### src/rtl/alu_seq_pkg.sv
// Shared types and constants for the ALU operation sequencer.
// Used by alu_op_sequencer and its testbench.
package alu_seq_pkg;

  localparam int OP_W   = 3;
  localparam int OPND_W = 5;
  localparam int RES_W  = 10;

  typedef enum logic [2:0] {
    ST_IDLE   = 3'd0,
    ST_HAVE_A = 3'd1,
    ST_EXEC   = 3'd2,
    ST_WAIT   = 3'd3,
    ST_SHOW   = 3'd4
  } seq_state_t;

  localparam logic [1:0] DISP_BLANK  = 2'd0;
  localparam logic [1:0] DISP_A      = 2'd1;
  localparam logic [1:0] DISP_AB     = 2'd2;
  localparam logic [1:0] DISP_RESULT = 2'd3;

  // Advance the operation code, wrapping after the last supported operation.
  function automatic logic [OP_W-1:0] next_op(input logic [OP_W-1:0] op,
                                              input int unsigned num_ops);
    if (32'(op) >= num_ops - 1) return '0;
    return op + 1'b1;
  endfunction

endpackage

### src/rtl/btn_debounce.sv
// Button front-end: two-flop synchronizer, stability counter and one-shot
// press pulse. A level change is accepted only after DEBOUNCE_CYCLES stable samples.
module btn_debounce #(
  parameter int unsigned DEBOUNCE_CYCLES = 250000
) (
  input  logic clk,
  input  logic rst_n,
  input  logic raw,
  output logic pulse
);

  localparam int unsigned      CNT_W    = $clog2(DEBOUNCE_CYCLES + 1);
  localparam logic [CNT_W-1:0] CNT_LAST = CNT_W'(DEBOUNCE_CYCLES - 1);

  logic             sync1_reg;
  logic             sync2_reg;
  logic             level_reg;
  logic             pulse_reg;
  logic [CNT_W-1:0] cnt_reg;

  always_ff @(posedge clk or negedge rst_n) begin
    if (!rst_n) begin
      sync1_reg <= 1'b0;
      sync2_reg <= 1'b0;
      level_reg <= 1'b0;
      pulse_reg <= 1'b0;
      cnt_reg   <= '0;
    end else begin
      sync1_reg <= raw;
      sync2_reg <= sync1_reg;
      pulse_reg <= 1'b0;
      if (sync2_reg == level_reg) begin
        cnt_reg <= '0;
      end else if (cnt_reg == CNT_LAST) begin
        // Only the rising acceptance produces a pulse; release just re-arms.
        level_reg <= sync2_reg;
        cnt_reg   <= '0;
        pulse_reg <= sync2_reg;
      end else begin
        cnt_reg <= cnt_reg + 1'b1;
      end
    end
  end

  assign pulse = pulse_reg;

endmodule

### src/rtl/alu_op_sequencer.sv
// Front-end controller for the lab ALU: operand entry, op stepping, result latch.
// Optional build macro ALU_SEQ_AUTO_CYCLE_EN adds timed auto-advance in SHOW.
module alu_op_sequencer
  import alu_seq_pkg::*;
#(
  parameter int unsigned DEBOUNCE_CYCLES = 250000,
  parameter int unsigned NUM_OPS         = 8,
  parameter int unsigned ALU_LAT         = 1,
  parameter int unsigned AUTO_PERIOD     = 50000000
) (
  input  logic                      clk,
  input  logic                      rst_n,
  input  logic [OPND_W-1:0]         sw,
  input  logic                      btn_load,
  input  logic                      btn_next,
  input  logic [RES_W-1:0]          alu_result,
  output logic [2*OPND_W-1:0]       operands,
  output logic [OP_W-1:0]           op_sel,
  output logic [RES_W-1:0]          result,
  output logic                      result_valid,
  output logic [1:0]                disp_mode,
  output logic [2:0]                state_dbg
);

  // Reset asserts asynchronously everywhere but releases on a clock edge.
  logic rst_meta_reg;
  logic rst_sync_n;

  always_ff @(posedge clk or negedge rst_n) begin
    if (!rst_n) begin
      rst_meta_reg <= 1'b0;
      rst_sync_n   <= 1'b0;
    end else begin
      rst_meta_reg <= 1'b1;
      rst_sync_n   <= rst_meta_reg;
    end
  end

  logic load_p;
  logic next_p;
  logic step_p;

  btn_debounce #(.DEBOUNCE_CYCLES(DEBOUNCE_CYCLES)) u_load_db (
    .clk   (clk),
    .rst_n (rst_sync_n),
    .raw   (btn_load),
    .pulse (load_p)
  );

  btn_debounce #(.DEBOUNCE_CYCLES(DEBOUNCE_CYCLES)) u_next_db (
    .clk   (clk),
    .rst_n (rst_sync_n),
    .raw   (btn_next),
    .pulse (next_p)
  );

  seq_state_t        state_reg,  state_next;
  logic [OPND_W-1:0] opnd_a_reg, opnd_a_next;
  logic [OPND_W-1:0] opnd_b_reg, opnd_b_next;
  logic [OP_W-1:0]   op_reg,     op_next;
  logic [RES_W-1:0]  result_reg, result_next;
  logic              valid_reg,  valid_next;
  logic [3:0]        wait_reg,   wait_next;
  logic [1:0]        disp_next;

`ifdef ALU_SEQ_AUTO_CYCLE_EN
  localparam int unsigned       AUTO_W    = (AUTO_PERIOD > 1) ? $clog2(AUTO_PERIOD) : 1;
  localparam logic [AUTO_W-1:0] AUTO_LAST = AUTO_W'(AUTO_PERIOD - 1);

  logic [AUTO_W-1:0] auto_cnt_reg;
  logic              auto_hit;

  assign auto_hit = (state_reg == ST_SHOW) && (auto_cnt_reg == AUTO_LAST);

  // Interval restarts whenever SHOW is (re)entered or a button is pressed.
  always_ff @(posedge clk or negedge rst_sync_n) begin
    if (!rst_sync_n) begin
      auto_cnt_reg <= '0;
    end else if ((state_reg != ST_SHOW) || load_p || next_p || auto_hit) begin
      auto_cnt_reg <= '0;
    end else begin
      auto_cnt_reg <= auto_cnt_reg + 1'b1;
    end
  end

  assign step_p = next_p | auto_hit;
`else
  assign step_p = next_p;
`endif

  always_ff @(posedge clk or negedge rst_sync_n) begin
    if (!rst_sync_n) begin
      state_reg  <= ST_IDLE;
      opnd_a_reg <= '0;
      opnd_b_reg <= '0;
      op_reg     <= '0;
      result_reg <= '0;
      valid_reg  <= 1'b0;
      wait_reg   <= '0;
    end else begin
      state_reg  <= state_next;
      opnd_a_reg <= opnd_a_next;
      opnd_b_reg <= opnd_b_next;
      op_reg     <= op_next;
      result_reg <= result_next;
      valid_reg  <= valid_next;
      wait_reg   <= wait_next;
    end
  end

  always_comb begin
    state_next  = state_reg;
    opnd_a_next = opnd_a_reg;
    opnd_b_next = opnd_b_reg;
    op_next     = op_reg;
    result_next = result_reg;
    valid_next  = valid_reg;
    wait_next   = wait_reg;
    disp_next   = DISP_BLANK;

    case (state_reg)
      ST_IDLE: begin
        disp_next = DISP_BLANK;
        if (load_p) begin
          opnd_a_next = sw;
          state_next  = ST_HAVE_A;
        end
      end
      ST_HAVE_A: begin
        disp_next = DISP_A;
        if (load_p) begin
          opnd_b_next = sw;
          valid_next  = 1'b0;
          state_next  = ST_EXEC;
        end
      end
      ST_EXEC: begin
        disp_next  = DISP_AB;
        valid_next = 1'b0;
        wait_next  = 4'(ALU_LAT);
        state_next = ST_WAIT;
      end
      ST_WAIT: begin
        disp_next = DISP_AB;
        if (wait_reg == '0) begin
          result_next = alu_result;
          valid_next  = 1'b1;
          state_next  = ST_SHOW;
        end else begin
          wait_next = wait_reg - 1'b1;
        end
      end
      ST_SHOW: begin
        disp_next = DISP_RESULT;
        // LOAD beats NEXT when both arrive together.
        if (load_p) begin
          opnd_a_next = sw;
          opnd_b_next = '0;
          valid_next  = 1'b0;
          state_next  = ST_HAVE_A;
        end else if (step_p) begin
          op_next    = next_op(op_reg, NUM_OPS);
          valid_next = 1'b0;
          state_next = ST_EXEC;
        end
      end
      default: begin
        state_next = ST_IDLE;
      end
    endcase
  end

  assign operands     = {opnd_a_reg, opnd_b_reg};
  assign op_sel       = op_reg;
  assign result       = result_reg;
  assign result_valid = valid_reg;
  assign disp_mode    = disp_next;
  assign state_dbg    = state_reg;

endmodule

### config.mk
export PLATFORM = asap7
export DESIGN_NAME = alu_op_sequencer
export DESIGN_NICKNAME = d
export VERILOG_FILES = /design/src/rtl/alu_seq_pkg.sv /design/src/rtl/btn_debounce.sv /design/src/rtl/alu_op_sequencer.sv
export SDC_FILE = /design/constraint.sdc
export NUM_CORES = 1
export LEC_CHECK = 0
export BUFFER_PORTS_ARGS = -buffer_cell BUFx2_ASAP7_75t_R
export CAP_MARGIN = 0
export CORE_ASPECT_RATIO = 1.4
export CORE_MARGIN = 0.75
export CORE_UTILIZATION = 50
export CORNER = BC
export DETAILED_ROUTE_END_ITERATION = 8
export PLACE_DENSITY_LB_ADDON = 0.08
export RECOVER_POWER = 25
export SYNTH_ARGS = -nofsm -noshare
export SYNTH_HDL_FRONTEND = slang
export SYNTH_SLANG_ARGS = --single-unit
### constraint.sdc
# times in ps, capacitances in fF
create_clock -name clk -period 310 [get_ports clk]
set_input_delay 0 -clock clk [delete_from_list [all_inputs] [get_ports clk]]
set_output_delay 0 -clock clk [all_outputs]
set_load 2 [all_outputs]
Word level (Yosys, flattened, before mapping). Cells that the tools add are included.

$add $sub $neg: 4. Reductions and logical operators: 16. Muxes and demuxes: 31. Eq/ne operators: 14. Bitwise gates (word level): 3. Magnitude comparators: 1.

Operator list (count): two-way mux 18 bit (4); adder 18 x 1 -> 18 bit, second input constant (2); == test 18 bit, second input constant (2); two-way mux 3 bit (7); one-hot mux 3 bit (5 select lines) (1); two-way mux 1 bit (12); two-way mux 5 bit (2); one-hot mux 5 bit (2 select lines) (1); AND reduction 2 bit (5); one-hot mux 4 bit (2 select lines) (1); AND reduction 4 bit (2); == test 3 x 2 -> 1 bit, second input constant (2); inequality test 2 x 1 -> 1 bit, second input constant (3); one-hot mux 2 bit (3 select lines) (1); AND reduction 3 bit (2); logical NOT 4 bit (1); two-way mux 4 bit (1); inequality test 2 bit, second input constant (2); one-hot mux 1 bit (4 select lines) (1); nonzero test 2 bit (2); nonzero test 4 bit (1); OR reduction 2 bit (2); subtractor 4 x 1 -> 4 bit, second input constant (1); adder 3 x 1 -> 3 bit, second input constant (1); 7 further kinds (10).

Flip-flop bits (word level): 77. Word-level logic and storage cells: 88. Output and inout port bits: 29.

Longest topological paths before layout. Gate-level depths: netlist of run 1.

Depth after elaboration: 6. Gate-level depth with buffers: 6.

By module. From an unflattened synthesis of run 1, not the netlist that was laid out.

Cells, all modules: 363. Area total of the unflattened synthesis: 55.696 µm².

By module, submodules not included: btn_debounce (cells each 102, area an instance 16.198 µm², instances 2); alu_op_sequencer (cells each 159, area an instance 23.299 µm², instances 1).

Worst setup path before layout of run 1. No wires, ideal clock.

Path type: register -> register. Start point: register u_load_db.cnt_reg[0]. End point: register u_load_db.cnt_reg[17]. Data arrival time: 198.0 ps. Library setup time: 4.9 ps. Cell stages (with the launch flop): 7. Path slack: 107.1 ps. Cell sequence: DFFASRHQNx1 -> OR5x1 -> BUFx6f -> OR5x1 -> BUFx3 -> OR5x1 -> AND4x2.

Word-level cells in the longest chain between the ends: 3.

RTL lines: from (decl) (line btn_debounce.sv:19) `logic [CNT_W-1:0] cnt_reg;`; from (signal assigned) (line btn_debounce.sv:40) `cnt_reg <= cnt_reg + 1'b1;`; adder 18 x 1 -> 18 bit or == test 18 bit (tied branches) (line btn_debounce.sv:40, btn_debounce.sv:34); two-way mux 18 bit (*) (line btn_debounce.sv:34) `end else if (cnt_reg == CNT_LAST) begin`; two-way mux 18 bit (*) (line btn_debounce.sv:32) `if (sync2_reg == level_reg) begin`.

Mark *: on every way between the ends. The rest lies on a longest branch, timed or not. A chain may end at the register's enable or synchronous reset.

Final worst setup path of run 1.
Start point: register state_reg[0] (netlist: state_dbg[0]). End point: output port disp_mode[0].

Word-level cells in the longest chain between the ends: 3.

RTL lines: from (decl) (line alu_op_sequencer.sv:57) `seq_state_t state_reg, state_next;`; from (signal assigned) (line alu_op_sequencer.sv:101) `state_reg <= state_next;`; == test 3 x 2 -> 1 bit (line alu_op_sequencer.sv:121) `case (state_reg)`; OR reduction 2 bit (no line); one-hot mux 2 bit (3 select lines) (*) (line alu_op_sequencer.sv:121); to (decl) (line alu_op_sequencer.sv:21) `output logic [1:0] disp_mode,`.

Marks and branches as above.

==> impl_metrics.ini, run 1 <==
[run_status]
status = finished, violations left
violations = capacitance limit

[cts]
cts_tree = built
clkLatencyLatePin_ps = 47
h-tree-depth = 3
clock_path_buffers = 2
clock_sinks = 77
cts_buffers = 9
cts_root_buffer = BUFx4
clk_pin_slew_ps = 17

[global_route]
grt-ovfl-total = 0
grt_max_degree = 49
grt.busiest_layer = M3
m4_usage = 0.0157
grt.total_usage = 0.0930
grt_pass1_vias = 4103
grt_pass1_wl_mm = 1.79
m3_usage = 0.210
grt_use_m2 = 0.184

[setup_path]
cp.arrival_ps = 230
r2r_end = opnd_a_reg[1]
critPathLaunchType = flip-flop
worstSetupStartpoint = state_dbg[0]
cp-end-kind = output pin
reg2reg_slack_ps = 86
path_max_fanout = 14
crit_required_ps = 310
regToRegStartpoint = state_dbg[0]
worstSetupPathType = flip-flop to output pin
reg2reg_depth = 5

[floorplan]
num_rows = 46
ioPinCount = 48
start_util = 0.513
dieArea_sq_um = 151
core_sq_um = 113
die_x_um = 10.6
dieHeight_um = 14.2

[detailed_routing]
antenna_left = 0
firstDrtPassIters = 3
wl_mm = 1.07
post_drt_wl_per_cell_um = 1.60
route.detailed.drc = 0
dr.first_iter.drc_count = 109
vias_per_cell = 6.30
vias = 4218

[power_and_ir_drop]
peakVddDrop_mv = 2.34
total_power_uw = 538
p_leak_uw = 0.0353
pwr_density_cell_mw_per_mm2 = 7380

[timing]
setup_tns_ps = 0
final_max_slew_viol_count = 0
fin_crit_ps = 230
max_slew_margin = 0.0696
whs_ps = 2.17
hold_viol = 0
tightest_slew_ps = 298
setup_viol = 0
fin_worst_skew_ps = 2.71
rsz0062_at_grt = false
final.period_utilization = 0.743
fmax_mhz = 4340

[finish]
n_fill_cell = 629
fin_area_sq_um = 73.0
diodes = 0
drive_above_1_share = 0.356
nets = 592
area_growth_pct = 26.1
fin_util = 0.648

[min_path]
hold_start = alu_result[7]
whs_path_depth = 5
hold_end = result[7]
hp-class = input pin to flip-flop

[synthesis]
ys_top_cells_by_area = DFFASRHQNx1 (50%), INVx1 (4.8%), NAND2x1 (3.5%)
ys_top_cells_by_count = DFFASRHQNx1 (77), INVx1 (64), NAND2x1 (23)
yosys_warnings = 1
synthFlopType = DFFASRHQNx1
async_reset_ff_frac = 1.00
syn_area_per_cell_sq_um = 0.150
yosysSeqAreaShare = 0.505
netlist_area_sq_um = 57.9
syn_inst = 386
synth_area_leader_cell = DFFASRHQNx1
synth-seq-cells = 77
synth.most_common_cell = DFFASRHQNx1
yosysTopAreaCellShare = 0.505
synth_cell_types = 33

[placement]
dp_hpwl_um = 717
io_buffers = 47
postPlaceCellArea_sq_um = 66.0
place_congestion = 0.561

[job]
max_cap_viol_count = 1
report_power, final:
part           switching (uW)  internal [uW]  leakage (uW)
clock network             123            139       0.00142
logic                    26.4           21.8        0.0260
registers                4.42            224       0.00796
worst max-delay path by stage:
stage | to | slack, ps | depth (start not counted)
final | disp_mode[0] | 80 | 4
after global routing | disp_mode[0] | 70 | 4
after CTS | disp_mode[0] | 78 | 4
after detailed placement | u_load_db.cnt_reg[13] | 93 | 4
after global placement | u_load_db.cnt_reg[13] | 94 | 4
after floorplan | u_load_db.cnt_reg[17] | 107 | 6
cells by family after synthesis:
family                    share of synthesized area
other                                      0.000756
DFF                                           0.505
and+or+nand+nor                               0.242
buffers and inverters                        0.0766
AOI/OAI and AO/OA                             0.137
xor gates and xnor gates                     0.0388
layer usage:
metal  wire length [um]  vias to the layer above
M7                    0                        -
M4                   61                       42
M6                    0                        0
M1                    -                     1615
M5                   42                        0
M2                  361                     2355
M3                  608                      206
layout make-up:
type                    count  area, sq um  area share
well taps                  92         2.68      0.0368
repair buffers            120         8.85       0.121
inverters                  64         2.80      0.0384
tie cells                  78         3.41      0.0468
multi-input cells         223         24.2       0.332
clock buffers              16         1.84      0.0252
flip-flops and latches     77         29.2       0.400
worst max-delay path: stages, from the launching register on:
cell and delay (ps):
DFFASRHQNx1 85, INVx1 37, AND2x2 28, OA21x2 17
BUFx2 15
placed cells by master, fill, tap and decap left out:
| master | instances |
|---|---|
| OAI21x1 | 13 |
| XOR2x2 | 5 |
| OA31x2 | 1 |
| OR3x4 | 1 |
| INVx1 | 64 |
| OAI22x1 | 6 |
| OA211x2 | 6 |
| AND3x1 | 17 |
| OA21x2 | 17 |
| NOR2x1 | 11 |
| TIEHIx1 | 78 |
| AOI21x1 | 7 |
| BUFx3 | 2 |
| OR3x1 | 13 |
| BUFx6f | 1 |
| OR2x2 | 4 |
| AND2x2 | 18 |
| AO31x2 | 4 |
| NAND2x1 | 23 |
| BUFx4 | 9 |
| BUFx2 | 120 |
| OR4x1 | 14 |
| OR5x1 | 13 |
| AND5x1 | 3 |
| AOI22x1 | 1 |
| NAND3x1 | 1 |
| BUFx8 | 4 |
| OR4x2 | 2 |
| AO221x1 | 2 |
| AND4x2 | 3 |
| DFFASRHQNx1 | 77 |
| NOR3x1 | 3 |
| XNOR2x2 | 9 |
| AND4x1 | 18 |
| AO21x1 | 8 |
per-stage QoR:
stage	worst slack, ps	cells
final	79.7	670
after global routing	69.6	670
after CTS	78.1	664
after detailed placement	93.1	584
after global placement	94.0	584
after floorplan	107	463
timing repair:
| action | 4_1_cts | 5_1_grt |
|---|---|---|
| endpoints found under the setup margin | 0 | 0 |
| setup buffers | 0 | 0 |
| resized for setup | 0 | 0 |
| hold buffers | 64 | 6 |
| endpoints found under the hold margin | 24 | 6 |
(Power assumes the default switching activity.)
==> run 2: changes to the inputs <==
Clock period 310 ps to 190 ps, I/O delays scaled along.
==> impl_metrics.ini, run 2 (same netlist as run 1, synthesis figures left out) <==
[timing]
tightest_slew_ps = 150
max_slew_margin = 0.532
fin_worst_skew_ps = 3.34
rsz0062_at_grt = true
setup_viol = 0
fin_crit_ps = 188
final_max_slew_viol_count = 0
hold_viol = 0
fmax_mhz = 5310
final.period_utilization = 0.991

[detailed_routing]
vias_per_cell = 6.08
dr.first_iter.drc_count = 146
route.detailed.drc = 0
firstDrtPassIters = 4
vias = 4405
post_drt_wl_per_cell_um = 1.54
wl_mm = 1.12
antenna_left = 0

[cts]
clkLatencyLatePin_ps = 48
clk_pin_slew_ps = 20
clock_sinks = 77
cts_tree = built
cts_root_buffer = BUFx4
clock_path_buffers = 2
h-tree-depth = 3
cts_buffers = 9

[floorplan]
die_x_um = 10.6
ioPinCount = 48
core_sq_um = 113
num_rows = 46
dieHeight_um = 14.2
start_util = 0.513
dieArea_sq_um = 151

[finish]
n_fill_cell = 597
multi_input_area_sq_um = 24.3
area_growth_pct = 33.9
fin_util = 0.688
nets = 646
diodes = 0
mostFrequentLayoutCells = BUFx2 (125), TIEHIx1 (78), DFFASRHQNx1 (77)
mostFrequentLayoutCell = BUFx2
drive_above_1_share = 0.415
seq_area_sq_um = 29.2

[setup_path]
r2r_end = u_load_db.cnt_reg[13]
crit_end = u_load_db.cnt_reg[13]
worstSetupPathType = flip-flop to flip-flop
reg2reg_slack_ps = 2
crit_required_ps = 225
regToRegStartpoint = u_load_db.cnt_reg[4]
cp-end-kind = flip-flop
reg2reg_depth = 4
critPathLaunchType = flip-flop
cp.arrival_ps = 223
worstSetupStartpoint = u_load_db.cnt_reg[4]
path_max_fanout = 7

[power_and_ir_drop]
pwr_density_cell_mw_per_mm2 = 10900
p_leak_uw = 0.0425
total_power_uw = 845
peakVddDrop_mv = 3.36

[global_route]
grt-ovfl-total = 0
grt.total_usage = 0.0969
grt_max_degree = 28
grt_pass1_wl_mm = 1.88
grt_pass1_vias = 4263

[run_status]
status = finished, final reports clean

[placement]
io_buffers = 47
place_congestion = 0.547
dp_hpwl_um = 784

[min_path]
hp-class = input pin to flip-flop

[job]
max_cap_viol_count = 0
## run 2: how the worst min path moves through the flow
stage	from	to	slack (ps)	depth (start not counted)
4_1_cts	sw[4]	opnd_a_reg[4]	3	5
2_1_floorplan	rst_n	rst_meta_reg	-17	0
3_5_place_dp	rst_n	rst_meta_reg	-7	1
5_1_grt	sw[4]	opnd_a_reg[4]	2	5
6_report	sw[4]	opnd_a_reg[4]	4	5
3_3_place_gp	rst_n	rst_meta_reg	-7	1
## run 2: what timing repair did
item	4_1_cts	5_1_grt
gates cloned	0	0
hold buffers	75	0
setup buffers	1	2
hold endpoints to repair	24	0
pin swaps	0	2
setup endpoints to repair	2	6
resized for setup	3	0
## run 2: critical path, cell delays in order (launching register included)
cell and delay, ps:
DFFASRHQNx1 44, OR5x1 42, OR5x2 50, XNOR2x2 25, AND2x2 14
## run 2: report_power, final
part | internal (uW) | leakage [uW] | total [uW] | switching [uW]
Sequential | 364 | 0.00796 | 368 | 4.06
Combinational | 45.8 | 0.0333 | 95.2 | 49.4
Clock | 144 | 0.00119 | 382 | 238
## run 2: through the flow
stage	TNS [ps]	hold slack [ps]	instances	worst slack (ps)	cell area, sq um
after floorplan	-33.9	-16.9	463	-10.4	61.2
after global placement	0	-6.74	630	3.73	70.2
final	0	4.09	724	1.77	77.5
after CTS	0	2.63	722	2.96	77.4
after global routing	-1.79	2.18	724	-1.27	77.5
after detailed placement	0	-6.58	630	2.38	70.2
## run 2: area by class of cell
| class | instances | share of cell area |
|---|---|---|
| Clock inverter | 6 | 0.00753 |
| Sequential cell | 77 | 0.377 |
| Clock buffer | 10 | 0.0128 |
| Tie cell | 78 | 0.0440 |
| Multi-Input combinational cell | 223 | 0.313 |
| Inverter | 64 | 0.0363 |
| Tap cell | 92 | 0.0346 |
| Timing Repair Buffer | 174 | 0.175 |
## run 2: layer usage
layer  up-vias  wire [um]  track usage
M1        1723          -            -
M2        2421        382        0.197
M3         217        626        0.220
M4          44         71       0.0176
M5           0         34       0.0336
M6           0          0            0
M7           -          0            0
==> run 3: changes to the inputs <==
Settings changed: CORE_UTILIZATION 50 to 45.
==> impl_metrics.ini, run 3 (same netlist as run 1, synthesis figures left out) <==
[finish]
fin_area_sq_um = 78.1
nets = 649
mostFrequentLayoutCells = BUFx2 (125), TIEHIx1 (78), DFFASRHQNx1 (77)
diodes = 0
area_growth_pct = 35.0
mostFrequentLayoutCell = BUFx2
drive_above_1_share = 0.417
fin_util = 0.618

[setup_path]
cp.arrival_ps = 223
r2r_end = u_load_db.cnt_reg[12]
path_max_fanout = 6
regToRegStartpoint = u_load_db.cnt_reg[2]
crit_required_ps = 224
critPathLaunchType = flip-flop
worstSetupPathType = flip-flop to flip-flop
reg2reg_slack_ps = 1
reg2reg_depth = 5
cp-end-kind = flip-flop

[power_and_ir_drop]
p_leak_uw = 0.0432
total_power_uw = 860
pwr-share-seq = 0.428
pwr-share-comb = 0.111
peakVddDrop_mv = 3.28
pwr-share-clk = 0.461
power_switching_uw = 291
p_int_uw = 569
swShare = 0.338
pwr_density_cell_mw_per_mm2 = 11000

[placement]
postPlaceCellArea_sq_um = 70.7
io_buffers = 47
dp_hpwl_um = 797
place_congestion = 0.526

[floorplan]
die_x_um = 11.1
core_sq_um = 126
start_util = 0.458
dieHeight_um = 14.9
ioPinCount = 48
num_rows = 49
dieArea_sq_um = 165

[timing]
hold_viol = 0
whs_ps = 4.38
fmax_mhz = 5300
fin_crit_ps = 189
final_max_slew_viol_count = 0
final.period_utilization = 0.992
tightest_slew_ps = 112
setup_viol = 0
rsz0062_at_grt = true
setup_tns_ps = 0
max_slew_margin = 0.649
fin_worst_skew_ps = 3.99

[cts]
cts_root_buffer = BUFx4
clock_sinks = 77
clock_path_buffers = 2
cts_buffers = 9
clk_pin_slew_ps = 20
h-tree-depth = 3
clkLatencyLatePin_ps = 49
cts_tree = built

[global_route]
grt_max_degree = 35
grt.total_usage = 0.0861
grt_pass1_wl_mm = 1.87
grt-ovfl-total = 0
grt_pass1_vias = 4216

[detailed_routing]
antenna_left = 0
dr.first_iter.drc_count = 68
vias = 4369
firstDrtPassIters = 3
post_drt_wl_per_cell_um = 1.53
wl_mm = 1.12
route.detailed.drc = 0
vias_per_cell = 5.96

[min_path]
hold_start = sw[4]
whs_path_depth = 5
hold_end = opnd_a_reg[4]
hp-class = input pin to flip-flop

[job]
max_cap_viol_count = 0

[run_status]
status = finished, final reports clean
run 3: cell types whose count changed in the layout (fill, tap and decap cells not counted), sizes merged:
cell and change:
BUF +3
run 3: per-layer routing:
| layer | GRT usage | wire length, um | up-vias |
|---|---|---|---|
| M5 | 0.0308 | 22 | 0 |
| M4 | 0.0168 | 49 | 35 |
| M6 | 0 | 0 | 0 |
| M1 | - | - | 1729 |
| M7 | 0 | 0 | - |
| M2 | 0.175 | 411 | 2482 |
| M3 | 0.193 | 636 | 123 |
run 3: worst max path at each step:
stage | start | end | cells after the start
2_1_floorplan | u_load_db.cnt_reg[1] | u_load_db.cnt_reg[17] | 6
3_3_place_gp | u_load_db.cnt_reg[1] | u_load_db.cnt_reg[13] | 4
3_5_place_dp | u_load_db.cnt_reg[1] | u_load_db.cnt_reg[17] | 4
4_1_cts | state_dbg[0] | disp_mode[0] | 5
5_1_grt | u_load_db.cnt_reg[1] | u_load_db.cnt_reg[17] | 4
6_report | u_load_db.cnt_reg[2] | u_load_db.cnt_reg[12] | 5
run 3: cell type report:
type | instances | area, sq um
Clock buffer | 10 | 1.09
Tap cell | 98 | 2.86
Inverter | 64 | 2.81
Timing Repair Buffer | 177 | 13.8
Fill cell | 698 | 48.3
Clock inverter | 6 | 0.554
Tie cell | 78 | 3.41
Multi-Input combinational cell | 223 | 24.3
Sequential cell | 77 | 29.2
run 3: repair_timing:
| item | CTS | global route |
|---|---|---|
| gates resized for setup | 2 | 2 |
| endpoints found under the setup margin | 1 | 8 |
| setup buffers | 0 | 3 |
| pin swaps | 0 | 3 |
| hold endpoints to repair | 24 | 0 |
| hold buffers | 75 | 0 |
run 3: power by group through the flow:
stage | combinational (uW) | clock, uW | sequential [uW]
after floorplan | 39.5 | 0 | 383
after global placement | 62.7 | 0 | 380
after detailed placement | 63.1 | 0 | 380
after CTS | 94.1 | 404 | 369
after global routing | 101 | 423 | 369
final | 95.5 | 396 | 368
run 3: worst max-delay path: stages (launching register included):
cell and delay (ps):
DFFASRHQNx1 45, OR5x1 38, BUFx3 20, OR4x1 34
NAND2x1 10, AND4x2 26
run 3: through the flow:
step	setup WS [ps]	cells
2_1_floorplan	-10.4	463
3_3_place_gp	6.21	639
3_5_place_dp	4.88	639
4_1_cts	0.129	730
5_1_grt	-1.47	733
6_report	1.43	733
